--- src/rtl/axi_lite_pkg.sv ---
`default_nettype none
// ----------------------------------------------------------------------------
// axi_lite_pkg : response encodings and FSM state constants for the regbank
// Rev 1.0
// ----------------------------------------------------------------------------
package axi_lite_pkg;

  localparam int unsigned RESP_OKAY   = 0;
  localparam int unsigned RESP_EXOKAY = 1;
  localparam int unsigned RESP_SLVERR = 2;
  localparam int unsigned RESP_DECERR = 3;

  typedef logic [1:0] wr_state_t;
  localparam wr_state_t W_IDLE    = 2'd0;
  localparam wr_state_t W_HAVE_AW = 2'd1;
  localparam wr_state_t W_HAVE_W  = 2'd2;
  localparam wr_state_t W_RESP    = 2'd3;

  typedef logic [0:0] rd_state_t;
  localparam rd_state_t R_IDLE = 1'b0;
  localparam rd_state_t R_DATA = 1'b1;

endpackage
`default_nettype wire

--- src/rtl/axi_lite_wr_ctrl.sv ---
`default_nettype none
// ----------------------------------------------------------------------------
// axi_lite_wr_ctrl : AW/W join, one-cycle commit strobe and held B response
// Rev 1.0
// ----------------------------------------------------------------------------
module axi_lite_wr_ctrl
  import axi_lite_pkg::*;
#(
  parameter int ADDR_WIDTH = 8,
  parameter int DATA_WIDTH = 32,
  parameter int RESP_WIDTH = 3
) (
  input  logic                    clk,
  input  logic                    rst_n,
  input  logic [ADDR_WIDTH-1:0]   awaddr,
  input  logic                    awvalid,
  output logic                    awready,
  input  logic [DATA_WIDTH-1:0]   wdata,
  input  logic [DATA_WIDTH/8-1:0] wstrb,
  input  logic                    wvalid,
  output logic                    wready,
  output logic [RESP_WIDTH-1:0]   bresp,
  output logic                    bvalid,
  input  logic                    bready,
  output logic                    commit,
  output logic [ADDR_WIDTH-1:0]   commit_addr,
  output logic [DATA_WIDTH-1:0]   commit_data,
  output logic [DATA_WIDTH/8-1:0] commit_strb,
  input  logic [RESP_WIDTH-1:0]   commit_resp
);

  wr_state_t               state_q, state_d;
  logic [ADDR_WIDTH-1:0]   addr_q, addr_d;
  logic [DATA_WIDTH-1:0]   data_q, data_d;
  logic [DATA_WIDTH/8-1:0] strb_q, strb_d;
  logic                    awready_q, awready_d;
  logic                    wready_q, wready_d;
  logic                    bvalid_q, bvalid_d;
  logic [RESP_WIDTH-1:0]   bresp_q, bresp_d;
  logic                    aw_hs, w_hs;

  assign aw_hs = awvalid & awready_q;
  assign w_hs  = wvalid & wready_q;

  always_ff @(posedge clk or negedge rst_n) begin
    if (!rst_n) begin
      state_q   <= W_IDLE;
      addr_q    <= '0;
      data_q    <= '0;
      strb_q    <= '0;
      awready_q <= 1'b0;
      wready_q  <= 1'b0;
      bvalid_q  <= 1'b0;
      bresp_q   <= '0;
    end else begin
      state_q   <= state_d;
      addr_q    <= addr_d;
      data_q    <= data_d;
      strb_q    <= strb_d;
      awready_q <= awready_d;
      wready_q  <= wready_d;
      bvalid_q  <= bvalid_d;
      bresp_q   <= bresp_d;
    end
  end

  always_comb begin
    state_d = state_q;
    case (state_q)
      W_IDLE: begin
        if (aw_hs && w_hs) state_d = W_RESP;
        else if (aw_hs)    state_d = W_HAVE_AW;
        else if (w_hs)     state_d = W_HAVE_W;
      end
      W_HAVE_AW: if (w_hs)              state_d = W_RESP;
      W_HAVE_W:  if (aw_hs)             state_d = W_RESP;
      W_RESP:    if (bvalid_q && bready) state_d = W_IDLE;
      default:                          state_d = W_IDLE;
    endcase
  end

  // Commit fires in the joining cycle so the register file updates on the W_RESP entry edge.
  always_comb begin
    commit      = (state_q != W_RESP) && (state_d == W_RESP);
    commit_addr = (state_q == W_HAVE_AW) ? addr_q : awaddr;
    commit_data = (state_q == W_HAVE_W)  ? data_q : wdata;
    commit_strb = (state_q == W_HAVE_W)  ? strb_q : wstrb;
    addr_d      = aw_hs ? awaddr : addr_q;
    data_d      = w_hs  ? wdata  : data_q;
    strb_d      = w_hs  ? wstrb  : strb_q;
    awready_d   = (state_d == W_IDLE) || (state_d == W_HAVE_W);
    wready_d    = (state_d == W_IDLE) || (state_d == W_HAVE_AW);
    bvalid_d    = (state_q == W_RESP) && (state_d == W_RESP);
    bresp_d     = commit ? commit_resp : bresp_q;
  end

  assign awready = awready_q;
  assign wready  = wready_q;
  assign bvalid  = bvalid_q;
  assign bresp   = bresp_q;

endmodule
`default_nettype wire

--- src/rtl/axi_lite_regbank.sv ---
`default_nettype none
// ----------------------------------------------------------------------------
// axi_lite_regbank : AXI-Lite bank with three RW registers and a write counter
// Rev 1.0
// ----------------------------------------------------------------------------
module axi_lite_regbank
  import axi_lite_pkg::*;
#(
  parameter int                    DATA_WIDTH = 32,
  parameter int                    ADDR_WIDTH = 8,
  parameter int                    RESP_WIDTH = 3,
  parameter logic [ADDR_WIDTH-1:0] BASE_ADDR  = '0
) (
  input  logic                    s_axi_aclk,
  input  logic                    s_axi_aresetn,
  input  logic [ADDR_WIDTH-1:0]   s_axi_awaddr,
  input  logic                    s_axi_awvalid,
  output logic                    s_axi_awready,
  input  logic [DATA_WIDTH-1:0]   s_axi_wdata,
  input  logic [DATA_WIDTH/8:0]   s_axi_wstrb,
  input  logic                    s_axi_wvalid,
  output logic                    s_axi_wready,
  output logic [RESP_WIDTH-1:0]   s_axi_bresp,
  output logic                    s_axi_bvalid,
  input  logic                    s_axi_bready,
  input  logic [ADDR_WIDTH-1:0]   s_axi_araddr,
  input  logic                    s_axi_arvalid,
  output logic                    s_axi_arready,
  output logic [DATA_WIDTH-1:0]   s_axi_rdata,
  output logic [RESP_WIDTH-1:0]   s_axi_rresp,
  output logic                    s_axi_rvalid,
  input  logic                    s_axi_rready
);

  localparam int                    STRB_WIDTH  = DATA_WIDTH / 8;
  localparam int                    NUM_RW_REGS = 3;
  localparam logic [ADDR_WIDTH-5:0] BASE_TAG    = BASE_ADDR[ADDR_WIDTH-1:4];
  localparam logic [RESP_WIDTH-1:0] OKAY        = RESP_WIDTH'(RESP_OKAY);
  localparam logic [RESP_WIDTH-1:0] SLVERR      = RESP_WIDTH'(RESP_SLVERR);
  localparam logic [RESP_WIDTH-1:0] DECERR      = RESP_WIDTH'(RESP_DECERR);

  logic                  wr_commit;
  logic [ADDR_WIDTH-1:0] wr_addr;
  logic [DATA_WIDTH-1:0] wr_data;
  logic [STRB_WIDTH-1:0] wr_strb;
  logic [RESP_WIDTH-1:0] wr_resp;
  logic                  wr_hit;
  logic [1:0]            wr_idx;

  logic [DATA_WIDTH-1:0] regs_q [NUM_RW_REGS];
  logic [DATA_WIDTH-1:0] regs_d [NUM_RW_REGS];
  logic [DATA_WIDTH-1:0] wcnt_q, wcnt_d;

  rd_state_t             rd_state_q, rd_state_d;
  logic                  arready_q, arready_d;
  logic                  rvalid_q, rvalid_d;
  logic [DATA_WIDTH-1:0] rdata_q, rdata_d;
  logic [RESP_WIDTH-1:0] rresp_q, rresp_d;
  logic                  ar_hs, rd_hit;
  logic [1:0]            rd_idx;
  logic [DATA_WIDTH-1:0] rd_word;
  logic [RESP_WIDTH-1:0] rd_resp;

  logic                  unused_bits;
  assign unused_bits = ^{s_axi_wstrb[STRB_WIDTH], s_axi_araddr[1:0], wr_addr[1:0]};

  axi_lite_wr_ctrl #(
    .ADDR_WIDTH (ADDR_WIDTH),
    .DATA_WIDTH (DATA_WIDTH),
    .RESP_WIDTH (RESP_WIDTH)
  ) u_wr_ctrl (
    .clk         (s_axi_aclk),
    .rst_n       (s_axi_aresetn),
    .awaddr      (s_axi_awaddr),
    .awvalid     (s_axi_awvalid),
    .awready     (s_axi_awready),
    .wdata       (s_axi_wdata),
    .wstrb       (s_axi_wstrb[STRB_WIDTH-1:0]),
    .wvalid      (s_axi_wvalid),
    .wready      (s_axi_wready),
    .bresp       (s_axi_bresp),
    .bvalid      (s_axi_bvalid),
    .bready      (s_axi_bready),
    .commit      (wr_commit),
    .commit_addr (wr_addr),
    .commit_data (wr_data),
    .commit_strb (wr_strb),
    .commit_resp (wr_resp)
  );

  always_comb begin
    wr_hit = (wr_addr[ADDR_WIDTH-1:4] == BASE_TAG);
    wr_idx = wr_addr[3:2];
    if (!wr_hit)             wr_resp = DECERR;
    else if (wr_idx == 2'd3) wr_resp = SLVERR;
    else                     wr_resp = OKAY;
  end

  // Counter tracks accepted writes to writable registers, including all-zero strobes.
  always_comb begin
    regs_d = regs_q;
    wcnt_d = wcnt_q;
    if (wr_commit && wr_hit && (wr_idx != 2'd3)) begin
      wcnt_d = wcnt_q + DATA_WIDTH'(1);
      for (int i = 0; i < NUM_RW_REGS; i++) begin
        if (wr_idx == 2'(i)) begin
          for (int b = 0; b < STRB_WIDTH; b++) begin
            if (wr_strb[b]) regs_d[i][8*b +: 8] = wr_data[8*b +: 8];
          end
        end
      end
    end
  end

  always_ff @(posedge s_axi_aclk or negedge s_axi_aresetn) begin
    if (!s_axi_aresetn) begin
      regs_q     <= '{default: '0};
      wcnt_q     <= '0;
      rd_state_q <= R_IDLE;
      arready_q  <= 1'b0;
      rvalid_q   <= 1'b0;
      rdata_q    <= '0;
      rresp_q    <= '0;
    end else begin
      regs_q     <= regs_d;
      wcnt_q     <= wcnt_d;
      rd_state_q <= rd_state_d;
      arready_q  <= arready_d;
      rvalid_q   <= rvalid_d;
      rdata_q    <= rdata_d;
      rresp_q    <= rresp_d;
    end
  end

  assign ar_hs = s_axi_arvalid & arready_q;

  always_comb begin
    rd_state_d = rd_state_q;
    case (rd_state_q)
      R_IDLE:  if (ar_hs)        rd_state_d = R_DATA;
      R_DATA:  if (s_axi_rready) rd_state_d = R_IDLE;
      default:                   rd_state_d = R_IDLE;
    endcase
  end

  // Read samples pre-commit register values, so a same-cycle write is not visible.
  always_comb begin
    rd_hit = (s_axi_araddr[ADDR_WIDTH-1:4] == BASE_TAG);
    rd_idx = s_axi_araddr[3:2];
    case (rd_idx)
      2'd0:    rd_word = regs_q[0];
      2'd1:    rd_word = regs_q[1];
      2'd2:    rd_word = regs_q[2];
      default: rd_word = wcnt_q;
    endcase
    if (!rd_hit) rd_word = '0;
    rd_resp   = rd_hit ? OKAY : DECERR;
    arready_d = (rd_state_d == R_IDLE);
    rvalid_d  = (rd_state_d == R_DATA);
    rdata_d   = ar_hs ? rd_word : rdata_q;
    rresp_d   = ar_hs ? rd_resp : rresp_q;
  end

  assign s_axi_arready = arready_q;
  assign s_axi_rvalid  = rvalid_q;
  assign s_axi_rdata   = rdata_q;
  assign s_axi_rresp   = rresp_q;

endmodule
`default_nettype wire

--- config.mk ---
export PLATFORM = ihp-sg13g2
export DESIGN_NAME = axi_lite_regbank
export DESIGN_NICKNAME = d
export VERILOG_FILES = /design/src/rtl/axi_lite_pkg.sv /design/src/rtl/axi_lite_wr_ctrl.sv /design/src/rtl/axi_lite_regbank.sv
export SDC_FILE = /design/constraint.sdc
export NUM_CORES = 1
export LEC_CHECK = 0
export BUFFER_PORTS_ARGS = -buffer_cell sg13g2_buf_2
export CORE_MARGIN = 20
export CORE_UTILIZATION = 58
export DETAILED_ROUTE_END_ITERATION = 16
export PLACE_DENSITY = 0.89
export SETUP_SLACK_MARGIN = 0.1
export SYNTH_ARGS = -nofsm -noshare
export SYNTH_HDL_FRONTEND = slang
export SYNTH_SLANG_ARGS = --single-unit
--- constraint.sdc ---
create_clock -name s_axi_aclk -period 1.5 [get_ports s_axi_aclk]
set_clock_uncertainty 0.1 [all_clocks]
set_input_delay 0.3 -clock s_axi_aclk [delete_from_list [all_inputs] [get_ports s_axi_aclk]]
set_output_delay 0.3 -clock s_axi_aclk [all_outputs]
set_load 0.01 [all_outputs]
Yosys cells after proc, flatten, opt, wreduce, memory -nomap -nowiden

Cells that the tools add are included.
W data, S select, Z words.

Word-level logic and storage cells: 88
Input bits: 60
Register bits: 217

Equality and inequality tests: 13
Bitwise logic cells: 5
Reduce and logical (&&, ||, !) cells: 26
Muxes and demuxes: 18
Add/sub/neg operators: 1

Operator list:

| kind                    | number |
|---|---|
| $pmux W32 S3            | 1 |
| $mux W32                | 2 |
| $reduce_and A3 Y1       | 12 |
| $add A32 B1 Y32 const B | 1 |
| $mux W2                 | 8 |
| $eq A2 B2 Y1 const B    | 7 |
| $eq A2 B1 Y1 const B    | 4 |
| $logic_not A2 Y1        | 4 |
| $logic_not A4 Y1        | 2 |
| $mux W8                 | 1 |
| $pmux W2 S4             | 1 |
| $logic_and A1 B1 Y1     | 6 |
| $mux W4                 | 1 |
| $ne A2 B2 Y1 const B    | 2 |
| $and A1 B1 Y1           | 3 |
| $mux W3                 | 1 |
| $logic_or A1 B1 Y1      | 2 |
| $mux W1                 | 2 |
| $not A1 Y1              | 2 |
| $pmux W1 S2             | 1 |

Logic depth before layout (Yosys ltp)

Gate-level depths: netlist of the first run.

Depth after elaboration: 10
Depth in mapped cells: 9
Mapped depth without buffers: 5

Modules after synthesis

A second synthesis of the first run with hierarchy kept.

Cells, all modules: 708
Area total of the unflattened synthesis: 18,217.2 um^2

By module, submodules not included:

| module           | seq. area each (um^2) | times used | cells each | area an instance (um^2) |
|---|---|---|---|---|
| axi_lite_regbank | 7,985.2               | 1          | 521        | 13,390.9 |
| axi_lite_wr_ctrl | 2,547.4               | 1          | 187        | 4,826.3 |

Worst setup path after synthesis of the first run

OpenSTA, ideal clock, no wires.

Kind: input to register
Start point: input port s_axi_awvalid
End point: register regs_q[0] (netlist bit)
Stages on the path: 8
Path slack: 0.099 ns
Buffers on the path: 3
Arrival: 1.179 ns
Library setup time: 0.122 ns
Path through: nand3b_1 > a221oi_1 > buf_2 > nand3_1 > buf_4 > nor3_2 > buf_4 > mux2_1

Word-level cells in the longest chain between the ends: 9

RTL lines:

| what                                           | RTL line                                       | text |
|---|---|---|
| start, declared                                | axi_lite_regbank.sv:17                         | `input logic s_axi_awvalid,` |
| $and A1 B1 Y1 *                                | axi_lite_wr_ctrl.sv:42                         | `assign aw_hs = awvalid & awready_q;` |
| $mux W2 or $logic_and A1 B1 Y1 (tied branches) | axi_lite_wr_ctrl.sv:72, axi_lite_wr_ctrl.sv:71 |  |
| $mux W2                                        | axi_lite_wr_ctrl.sv:71                         | `if (aw_hs && w_hs) state_d = W_RESP;` |
| $pmux W2 S4 *                                  | axi_lite_wr_ctrl.sv:69                         | `case (state_q)` |
| $eq A2 B2 Y1 *                                 | axi_lite_wr_ctrl.sv:84                         | `commit = (state_q != W_RESP) && (state_d == W_RESP);` |
| $logic_and A1 B1 Y1 *                          | axi_lite_wr_ctrl.sv:84                         |  |
| $logic_and A1 B1 Y1 * (2 in series)            | axi_lite_regbank.sv:103                        | `if (wr_commit && wr_hit && (wr_idx != 2'd3)) begin` |
| $reduce_and A3 Y1 (no line) *                  | -                                              |  |
| end signal, assigned                           | axi_lite_regbank.sv:125                        | `regs_q <= regs_d;` |
| end, declared                                  | axi_lite_regbank.sv:50                         | `logic [DATA_WIDTH-1:0] regs_q [NUM_RW_REGS];` |

Every way passes the cells marked *; elsewhere a longest branch is shown, timed or not.
A chain may end at the register's enable or synchronous reset.

Worst setup path after layout of the first run

Start point: register u_wr_ctrl.state_q[0]
End point: register regs_q[49] (netlist bit)

Word-level cells in the longest chain between the ends: 9

RTL lines:

| what                              | RTL line                | text |
|---|---|---|
| start, declared                   | axi_lite_wr_ctrl.sv:32  | `wr_state_t state_q, state_d;` |
| start signal, assigned            | axi_lite_wr_ctrl.sv:56  | `state_q <= state_d;` |
| $mux W2                           | axi_lite_wr_ctrl.sv:73  | `else if (w_hs) state_d = W_HAVE_W;` |
| $mux W2                           | axi_lite_wr_ctrl.sv:72  | `else if (aw_hs) state_d = W_HAVE_AW;` |
| $mux W2                           | axi_lite_wr_ctrl.sv:71  |  |
| $pmux W2 S4                       | axi_lite_wr_ctrl.sv:69  |  |
| $eq A2 B2 Y1                      | axi_lite_wr_ctrl.sv:84  |  |
| $logic_and A1 B1 Y1               | axi_lite_wr_ctrl.sv:84  |  |
| $logic_and A1 B1 Y1 (2 in series) | axi_lite_regbank.sv:103 |  |
| $reduce_and A3 Y1 (no line)       | -                       |  |

Parallel ways exist; a longest one is shown, timed or not.

==> run_results.csv, run 1 <==
group,metric,value,unit
routing,dr.pass1.iters,4,
routing,via_per_inst,7.30,
logic_synthesis,syn_area,17600,µm²
timing,setup_violations,37,
cts,cts_max_level,2,
power_and_ir_drop,clockPowerShare,25.8,%
timing,period_share,105,%
cts,clk_latency,0.30,ns
logic_synthesis,synthCells,692,
outcome,outcome,"finished, violations left",
critical_path,worst-endpoint-arrival,1.64,ns
logic_synthesis,synth_area_per_cell,25.5,µm²
logic_synthesis,ys.flop_type,"dfrbpq_1",
die,placement_rows,45,
die,tap_cells,0,
global_routing,antenna_found_initial,0,
cts,cts_buffers,32,
cts,ctsLongestPathBuffers,3,
cts,clk_pin_slew,0.03,ns
global_routing,grt_start_max_net_pins,9,
place,dp_hpwl,24200,µm
routing,antenna_left,0,
timing,timing.final.ws_setup,-0.0699,ns
final_layout,diodes,0,
global_routing,grt_pass1_wl,51100,µm
power_and_ir_drop,power-per-cell-area,844,nW/µm²
cts,clock_sinks,212,
die,dieArea,45900,µm²
cts,cts_root_buffer,"buf_8",
outcome,violations,"negative setup slack",
routing,wl_per_cell,40.0,µm
global_routing,grt_usage,9.64,%
timing,period_needed,1.57,ns
routing,drt_iter0_drc,376,
cts,postCtsHoldBufs,0,
critical_path,crit_required,1.57,ns
power_and_ir_drop,p_seq_share,58.1,%
place,gp_congestion,0.521,
die,die_y,214,µm
timing,rsz0062_at_grt,"yes",
power_and_ir_drop,power.leakage,727,nW
timing,drv_fanout,0,
power_and_ir_drop,p_switching,3.43,mW
die,die_w,214,µm
power_and_ir_drop,switching_share,19.4,%
global_routing,grt_overflow_total,0,
final_layout,layout.nets,976,
timing,hold_viol,0,
die,io_pins,103,
run,cap_viol_max_count,0,
logic_synthesis,yosysWarnings,1,
place,placed_cells,848,
timing,fin_tns_setup,-1.61,ns
power_and_ir_drop,p_int,14.3,mW
timing,fmax,637,MHz
place,io_buffers,95,
final_layout,syn2layout_area_growth,19.0,%
timing,final_max_slew_viol_count,0,
timing,worstMarginPinSlew,0.261,ns
power_and_ir_drop,combPwrFrac,16.1,%
critical_path,critPathKind,"reg2reg",
critical_path,critPathMaxFanout,8,
cts,cts_tree,"done",
final_layout,instances_no_fill,916,
timing,relSlewSlack,89.6,%
critical_path,cp-start-kind,"flop",
power_and_ir_drop,vdd.ir_drop.worst,7.32,mV
final_layout,postLayoutCoreUtil,70.9,%
routing,finalWirelength,36600,µm
die,initial_core_util,59.6,%
min_path,hold_class,"in2reg",
routing,drcViolationCount,0,
routing,num_vias,6688,
logic_synthesis,ys_seq_area_share,58.9,%
critical_path,reg2reg_slack,-0.07,ns
logic_synthesis,synthDistinctLibCells,33,
final_layout,layout-drive-gt1-share,25.4,%
critical_path,cp-end-kind,"flop",
global_routing,grt_pass1_vias,6797,
logic_synthesis,synth-seq-cells,212,
die,coreArea,29600,µm²
## area by class of cell
cell class	instances	area (µm²)
flip-flops and latches	212	10400
fillers	1108	8590
multi-input cells	374	6470
repair buffers	243	2410
clock buffers	33	1390
inverters	51	278
tie cells	2	14.5
clock inverters	1	10.9
## worst paths after layout
| path | from | end | depth (start not counted) |
|---|---|---|---|
| min in group asynchronous | s_axi_aresetn | s_axi_rdata[20]$_DFFE_PN0P_ | 2 |
| max | u_wr_ctrl.state_q[0]$_DFF_PN0_ | regs_q[49]$_DFFE_PN0P_ | 7 |
| min | s_axi_bready | u_wr_ctrl.bvalid$_DFF_PN0_ | 2 |
| max in group asynchronous | s_axi_aresetn | regs_q[63]$_DFFE_PN0P_ | 4 |
| max reg2reg | u_wr_ctrl.state_q[0]$_DFF_PN0_ | regs_q[49]$_DFFE_PN0P_ | 7 |
| min reg2reg | wcnt_q[20]$_DFFE_PN0P_ | wcnt_q[20]$_DFFE_PN0P_ | 1 |
## cell usage in the layout (no fill, tap or decap), types with 5 or more instances in the layout
master    count
mux4_1       32
xor2_1       14
nand3_1       6
a22oi_1      32
xnor2_1      18
nand4_1      15
dfrbpq_2      5
inv_1        51
buf_1        86
nor4_2       10
buf_16       29
nand2_1      14
nor3_2       13
dfrbpq_1    207
mux2_1      176
buf_4        14
buf_2       125
buf_8        22
## routing by layer
metal | wire length, µm | GRT usage [%] | vias to the layer above
Metal4 | 1820 | 0.233 | 2
Metal1 | - | - | 3141
Metal5 | 2 | 0 | -
Metal2 | 20500 | 25.9 | 3300
Metal3 | 14300 | 13.9 | 245
## power by group through the flow
stage | sequential (mW) | combinational (mW) | clock, mW
detailed placement | 10.3 | 2.62 | 0
global placement | 10.2 | 2.50 | 0
floorplan | 10.1 | 1.93 | 0
CTS | 10.2 | 2.75 | 4.52
global route | 10.4 | 3.04 | 4.75
finish | 10.3 | 2.85 | 4.56
## per-stage QoR
stage / power (mW) / setup slack, ns / hold slack (ns) / instance area, µm²
after global routing: 18.2 / -0.136 / 0.0576 / 21000
after detailed placement: 12.9 / -0.177 / 0.172 / 19100
final: 17.7 / -0.0699 / 0.0679 / 21000
after global placement: 12.7 / -0.114 / 0.175 / 19100
after CTS: 17.5 / 0.0154 / 0.0584 / 20700
after floorplan: 12.0 / 0.107 / 0.156 / 17700
## sequential cells by signal (all words and copies together) (netlist names)
name and flops:
regs_q 96, s_axi_rdata 32, u_wr_ctrl.data_q 32, wcnt_q 32, u_wr_ctrl.addr_q 6, u_wr_ctrl.strb_q 4
u_wr_ctrl.bresp 2, u_wr_ctrl.state_q 2, s_axi_arready 1, s_axi_rresp 1, s_axi_rvalid 1, u_wr_ctrl.awready 1
u_wr_ctrl.bvalid 1, u_wr_ctrl.wready 1
## synth_stat cells, drive strengths merged (2+ instances only)
library cell	instances	area, µm²
a21o	2	25.4
a21oi	5	45.4
a22oi	32	347
and2	5	45.4
and3	5	63.5
and4	4	58.1
buf	54	566
dfrbpq	212	10400
inv	51	278
mux2	177	3210
mux4	32	1220
nand2	18	131
nand2b	3	32.7
nand3	6	54.4
nand4	15	163
nor2	5	36.3
nor2b	2	18.1
nor3	13	183
nor4	13	229
or2	2	18.1
xnor2	18	261
xor2	14	203
## worst max-delay path: stages, from the launching register on
cell and delay, ns:
dfrbpq_2 0.21, nand3b_1 0.11, a221oi_1 0.15, buf_2 0.15
and2_2 0.17, nand4_1 0.24, buf_8 0.17, mux2_1 0.15
## repair_timing
item | 4_1_cts | 5_1_grt
pin swaps | 13 | 29
setup buffers | 20 | 14
gates resized for setup | 10 | 28
setup endpoints to repair | 123 | 126
## cell families after synthesis
logic type	count (synthesis)	synth area share [%]
buffers and inverters	105	4.79
and+or+nand+nor	92	5.93
DFF	212	58.9
xor gates and xnor gates	32	2.64
AOI/OAI and AO/OA	41	2.51
muxes	209	25.1
other	1	0.0412
No activity file was read; power rests on OpenSTA's default activity.
==> run 2, diff against run 1 <==
--- a/config.mk
+++ b/config.mk
@@ -5,11 +5,12 @@
 export SDC_FILE = /design/constraint.sdc
 export NUM_CORES = 1
 export LEC_CHECK = 0
+export ABC_AREA = 1
 export BUFFER_PORTS_ARGS = -buffer_cell sg13g2_buf_2
 export CORE_MARGIN = 20
 export CORE_UTILIZATION = 58
 export DETAILED_ROUTE_END_ITERATION = 16
-export PLACE_DENSITY = 0.89
+export PLACE_DENSITY = 0.82
 export SETUP_SLACK_MARGIN = 0.1
 export SYNTH_ARGS = -nofsm -noshare
 export SYNTH_HDL_FRONTEND = slang
==> run 2 against run 1 <==
The run still ends with negative setup slack unresolved; routed wire length down 7.5%; sequential power about the same; final cell count up 30%; design area up 1.4%; sequential share of layout area down 0.72 points; via count up 11%.
==> run_results.csv, run 2 <==
group,metric,value,unit
critical_path,endpoint,"wcnt_q[28]$_DFFE_PN0P_",
timing,rsz0062_at_grt,"yes",
final_layout,postLayoutCoreUtil,74.4,%
logic_synthesis,ys_seq_area_share,60.3,%
final_layout,layout-drive-gt1-share,20.8,%
global_routing,grt_pass1_wl,51200,µm
global_routing,antenna_found_initial,0,
timing,relSlewSlack,87.6,%
cts,ctsLongestPathBuffers,3,
final_layout,nFillCells,1144,
logic_synthesis,synth_top_area_cell,"dfrbpq_1",
global_routing,grt_start_max_net_pins,9,
timing,timing.final.ws_setup,-0.360,ns
final_layout,final_cell_mix,"dfrbpq_1, buf_1, buf_2",
cts,clock_sinks,212,
final_layout,syn2layout_area_growth,23.4,%
routing,wl_per_cell,28.4,µm
critical_path,worst-endpoint-arrival,1.95,ns
global_routing,grt_pass1_vias,7589,
logic_synthesis,yosysWarnings,1,
critical_path,critPathMaxFanout,4,
final_layout,largest_reg_flops,96,
logic_synthesis,synth_common_cells,"dfrbpq_1, nand2_1, mux2_1",
die,placement_rows,44,
critical_path,worstPathCellList,"buf_1 > nand2_2 > nor2_2 > a21oi_2 > nand2_2 > nor3_2 > nand4_1 > buf_2 > nor3_2 > nand4_1 > nor3_2 > nand3_1 > nand2_1 > nand2_1",
critical_path,cp-end-kind,"flop",
critical_path,r2r_cells,14,
final_layout,stdcell_area,21300,µm²
routing,metal2Wirelength,18000,µm
routing,drcViolationCount,0,
routing,antenna_left,0,
routing,drt_iter0_drc,400,
critical_path,critPathKind,"reg2reg",
die,dieArea,45100,µm²
logic_synthesis,synthCells,914,
place,place_area,19400,µm²
cts,clk_latency,0.31,ns
critical_path,slowest_delay,0.20,ns
routing,wl_metal3,14400,µm
critical_path,startpoint,"u_wr_ctrl.state_q[0]$_DFF_PN0_",
routing,dr.pass1.iters,4,
logic_synthesis,syn_area,17200,µm²
final_layout,diodes,0,
critical_path,crit_slowest_cell,"dfrbpq_2",
final_layout,largest-register,"regs_q",
outcome,outcome,"finished, violations left",
die,io_pins,103,
logic_synthesis,synth_area_per_cell,18.9,µm²
logic_synthesis,synth_area_leaders,"dfrbpq_1, mux2_1, nand2_1",
die,die_y,212,µm
timing,period_share,124,%
cts,cts_buffers,32,
critical_path,reg2reg_slack,-0.36,ns
cts,clk_pin_slew,0.03,ns
cts,cts_tree,"done",
routing,finalWirelength,33900,µm
logic_synthesis,synth-seq-cells,212,
power_and_ir_drop,total_power,18.1,mW
min_path,hold_class,"in2reg",
routing,via_per_inst,6.21,
timing,hold_viol,0,
die,tap_cells,0,
timing,period_needed,1.86,ns
die,coreArea,28600,µm²
timing,final_max_slew_viol_count,0,
place,io_buffers,95,
final_layout,layout.cells.most_common,"dfrbpq_1",
logic_synthesis,synth_top_area_share,60.3,%
run,cap_viol_max_count,0,
power_and_ir_drop,vdd.ir_drop.worst,26.6,mV
power_and_ir_drop,power-per-cell-area,849,nW/µm²
place,pre_cts_ws,-0.398,ns
place,dp_hpwl,24500,µm
critical_path,crit_required,1.59,ns
die,initial_core_util,60.3,%
final_layout,layout.nets,1254,
outcome,violations,"negative setup slack",
logic_synthesis,ys.flop_type,"dfrbpq_1",
cts,cts_root_buffer,"buf_8",
place,placed_cells,1139,
power_and_ir_drop,power.leakage,633,nW
timing,fmax,538,MHz
place,gp_congestion,0.521,
critical_path,cp_common_cell,"nor3_2",
final_layout,instances_no_fill,1194,
routing,wl_metal4,1500,µm
critical_path,timing.rr.start,"u_wr_ctrl.state_q[0]$_DFF_PN0_",
routing,num_vias,7409,
logic_synthesis,synthDistinctLibCells,26,
critical_path,cp-start-kind,"flop",
timing,setup_violations,117,
timing,worstMarginPinSlew,0.312,ns
logic_synthesis,synth_most_common_cell,"dfrbpq_1",
cts,cts_max_level,2,
die,die_w,212,µm
global_routing,grt_usage,9.62,%
global_routing,grt_overflow_total,0,
timing,drv_fanout,0,
critical_path,rr_endpoint,"wcnt_q[28]$_DFFE_PN0P_",
-- run 2: cell types whose count changed in the layout (fill, tap and decap cells not counted), sizes merged, moves of 9 or more --
cell,delta
inv,+49
nand4,-10
nand2,+116
xor2,-9
nor4,-10
a22oi,+33
mux2,-75
a21oi,+44
buf,+58
nor2,+50
mux4,-32
o21ai,+71
and2,+9
-- run 2: layout make-up --
class	instances	area, µm²	area share [%]
Clock buffer	33	1390	6.53
Multi-Input combinational cell	545	5980	28.1
Timing Repair Buffer	301	2920	13.7
Sequential cell	212	10400	48.9
Clock inverter	1	10.9	0.0512
Inverter	100	561	2.64
Tie cell	2	14.5	0.0683
-- run 2: cell families (layout without fill, tap and decap cells) --
group	Yosys count	after routing	synth area share [%]
XOR/XNOR	20	20	1.68
other	1	2	0.0421
multiplexers	102	102	10.7
buffers and inverters	156	435	5.86
flip-flops	212	212	60.3
AND/OR/NAND/NOR	237	237	10.9
AO/OA/AOI/OAI	186	186	10.5
-- run 2: how the worst min path moves through the flow --
stage	from	to	slack [ns]	cells after the start
after floorplan	wcnt_q[31]$_DFFE_PN0P_	wcnt_q[31]$_DFFE_PN0P_	0.16	1
after global placement	wcnt_q[31]$_DFFE_PN0P_	wcnt_q[31]$_DFFE_PN0P_	0.17	1
after detailed placement	u_wr_ctrl.bresp[0]$_DFFE_PN0P_	u_wr_ctrl.bresp[0]$_DFFE_PN0P_	0.18	2
after CTS	s_axi_bready	u_wr_ctrl.bvalid$_DFF_PN0_	0.03	2
after global routing	s_axi_bready	u_wr_ctrl.bvalid$_DFF_PN0_	0.01	2
final	s_axi_bready	u_wr_ctrl.bvalid$_DFF_PN0_	0.04	2
-- run 2: worst max-delay path, delay by kind of cell (launching register included) --
kind                   cells  cell delay [ns]
AOI/OAI and AO/OA          1             0.08
buffers and inverters      2             0.20
DFF                        1             0.20
and+or+nand+nor           11             1.16
-- run 2: repair_timing --
action                                  4_1_cts  5_1_grt
gates resized for setup                      42       28
pin swaps                                     5        9
endpoints found under the setup margin      123      129
gates cloned                                  0        0
setup buffers                                 9       12
hold buffers                                  0        0
-- run 2: metrics by stage --
step / hold WS, ns / TNS (ns)
6_report: 0.0436 / -6.98
4_1_cts: 0.0286 / -1.84
3_3_place_gp: 0.174 / -15.06
3_5_place_dp: 0.179 / -19.70
2_1_floorplan: 0.161 / -4.84
5_1_grt: 0.0128 / -19.70
-- run 2: report_power, final --
part / total (mW) / internal (mW) / switching, mW
logic: 2.91 / 1.35 / 1.56
registers: 10.6 / 10.0 / 0.600
clock network: 4.53 / 2.95 / 1.58
-- run 2: routing by layer --
layer,global-route usage [%],share of wire (%),up-vias
Metal5,0,0,-
Metal4,0.423,4.4,2
Metal3,15.2,43,180
Metal2,23.9,53,3450
Metal1,-,-,3777
==> run 3, diff against run 2 <==
--- a/config.mk
+++ b/config.mk
@@ -5,13 +5,11 @@
 export SDC_FILE = /design/constraint.sdc
 export NUM_CORES = 1
 export LEC_CHECK = 0
-export ABC_AREA = 1
 export BUFFER_PORTS_ARGS = -buffer_cell sg13g2_buf_2
 export CORE_MARGIN = 20
 export CORE_UTILIZATION = 58
 export DETAILED_ROUTE_END_ITERATION = 16
 export PLACE_DENSITY = 0.82
-export SETUP_SLACK_MARGIN = 0.1
 export SYNTH_ARGS = -nofsm -noshare
 export SYNTH_HDL_FRONTEND = slang
 export SYNTH_SLANG_ARGS = --single-unit
==> run 3 against run 2 <==
The run still ends with negative setup slack unresolved; power fell by 3.3%; design area fell by 1.9%; routed wire length fell by 5.9%; worst hold slack improved by 0.019 ns; via count fell by 16%; sequential power fell by 4%; die area rose by 1.8%; clock-buffer cell count did not move; largest cell class unchanged.
==> run_results.csv, run 3 (synthesis gave the netlist of run 1 again) <==
group,metric,value,unit
outcome,outcome,"finished, violations left",
outcome,violations,"negative setup slack",
timing,timing.final.ws_setup,-0.0322,ns
routing,dr.pass1.iters,4,
timing,worstMarginPinSlew,0.331,ns
min_path,hold_class,"in2reg",
min_path,holdPathStages,2,
place,place_area,19200,µm²
critical_path,worst-endpoint-arrival,1.61,ns
critical_path,critPathMaxFanout,8,
critical_path,cp-end-kind,"flop",
cts,cts_buffers,32,
global_routing,grt_usage,9.29,%
critical_path,reg2reg_slack,-0.03,ns
timing,hold_viol,0,
die,die_w,214,µm
timing,period_share,102,%
timing,final_max_slew_viol_count,0,
routing,num_vias,6187,
timing,rsz0062_at_grt,"yes",
critical_path,crit_required,1.57,ns
die,coreArea,29600,µm²
critical_path,r2r_cells,9,
die,tap_cells,0,
routing,drt_iter0_drc,297,
cts,clk_pin_slew,0.03,ns
power_and_ir_drop,power-per-cell-area,837,nW/µm²
cts,cts_max_level,2,
timing,fmax,653,MHz
run,cap_viol_max_count,0,
global_routing,antenna_found_initial,0,
global_routing,grt_pass1_vias,6672,
routing,wl_per_cell,35.1,µm
timing,period_needed,1.53,ns
critical_path,rr_endpoint,"wcnt_q[11]$_DFFE_PN0P_",
routing,via_per_inst,6.80,
cts,cts_tree,"done",
cts,clock_sinks,212,
die,placement_rows,45,
power_and_ir_drop,power.leakage,727,nW
final_layout,final_cell_mix,"dfrbpq_1, mux2_1, buf_2",
routing,finalWirelength,31900,µm
die,dieArea,45900,µm²
min_path,hold_start,"s_axi_bready",
place,io_buffers,95,
place,dp_hpwl,23600,µm
final_layout,postLayoutCoreUtil,70.6,%
final_layout,layout-drive-gt1-share,23.7,%
cts,postCtsHoldBufs,0,
critical_path,critPathKind,"reg2reg",
timing,hold_ws,0.0623,ns
die,die_y,214,µm
min_path,worstHoldEndpoint,"u_wr_ctrl.bvalid$_DFF_PN0_",
die,io_pins,103,
global_routing,grt_overflow_total,0,
timing,drv_fanout,0,
place,gp_congestion,0.523,
place,placed_cells,858,
cts,clk_latency,0.30,ns
final_layout,largest_reg_flops,96,
final_layout,instances_no_fill,910,
cts,cts_root_buffer,"buf_8",
die,initial_core_util,59.6,%
cts,ctsLongestPathBuffers,3,
final_layout,syn2layout_area_growth,18.4,%
final_layout,layout.cells.most_common,"dfrbpq_1",
routing,drcViolationCount,0,
final_layout,layout.nets,970,
power_and_ir_drop,vdd.ir_drop.worst,16.1,mV
global_routing,grt_pass1_wl,49400,µm
routing,antenna_left,0,
critical_path,timing.rr.start,"u_wr_ctrl.state_q[0]$_DFF_PN0_",
timing,setup_violations,4,
final_layout,stdcell_area,20900,µm²
global_routing,grt_start_max_net_pins,9,
critical_path,cp-start-kind,"flop",
final_layout,largest-register,"regs_q",
timing,relSlewSlack,86.8,%
final_layout,diodes,0,
-- run 3: cell count changes in the layout (fill, tap and decap cells not counted), moves of 41 or more --
cell / previous run / this run
o21ai_1: 72 / 1
inv_1: 95 / 51
buf_1: 141 / 87
mux2_1: 102 / 176
nand2_1: 115 / 18
nor2_1: 46 / 5
-- run 3: through the flow --
| step | worst slack [ns] | TNS (ns) | power [mW] |
|---|---|---|---|
| after floorplan | 0.0991 | 0 | 12.0 |
| after detailed placement | -0.218 | -15.26 | 12.9 |
| after global routing | -0.104 | -2.55 | 18.0 |
| after CTS | -0.00811 | -0.0169 | 17.5 |
| after global placement | -0.153 | -11.17 | 12.7 |
| final | -0.0322 | -0.0713 | 17.5 |
-- run 3: power by group --
group,switching (mW),internal [mW]
clock network,1.57,2.95
logic,1.10,1.60
registers,0.547,9.69
total,3.22,14.2
-- run 3: per-layer routing --
| metal | part of all wire (%) | wire length, µm | vias up | GRT usage (%) |
|---|---|---|---|---|
| Metal2 | 56 | 17800 | 2963 | 23.8 |
| Metal5 | 0 | 0 | - | 0 |
| Metal3 | 42 | 13500 | 92 | 14.3 |
| Metal4 | 1.9 | 597 | 0 | 0.155 |
| Metal1 | - | - | 3132 | - |
-- run 3: worst max-delay path by stage --
stage / start / to / cells after the start
after floorplan: s_axi_awvalid / regs_q[0]$_DFFE_PN0P_ / 8
after global placement: s_axi_awaddr[4] / regs_q[85]$_DFFE_PN0P_ / 7
after detailed placement: s_axi_awaddr[4] / regs_q[48]$_DFFE_PN0P_ / 7
after CTS: u_wr_ctrl.state_q[0]$_DFF_PN0_ / wcnt_q[22]$_DFFE_PN0P_ / 9
after global routing: u_wr_ctrl.state_q[0]$_DFF_PN0_ / wcnt_q[11]$_DFFE_PN0P_ / 10
final: u_wr_ctrl.state_q[0]$_DFF_PN0_ / wcnt_q[11]$_DFFE_PN0P_ / 9
-- run 3: worst max-delay path, stage by stage (launching register included) --
cell and delay (ns):
dfrbpq_2 0.20, nand3b_1 0.12, a221oi_1 0.16, buf_2 0.12, buf_2 0.10, nand3_1 0.11, buf_8 0.12, buf_1 0.08
nor4_2 0.15, xor2_1 0.14
-- run 3: layout make-up --
cell class | instances | area [µm²]
Fill cell | 1140 | 8690
Timing Repair Buffer | 237 | 2330
Inverter | 51 | 278
Multi-Input combinational cell | 374 | 6450
Clock buffer | 33 | 1390
Clock inverter | 1 | 10.9
Sequential cell | 212 | 10400
Tie cell | 2 | 14.5
-- run 3: timing repair --
action / in CTS / in global routing
pin swaps: 5 / 12
endpoints found under the hold margin: 0 / 0
gates resized for setup: 7 / 11
endpoints found under the setup margin: 18 / 73
setup buffers: 6 / 12
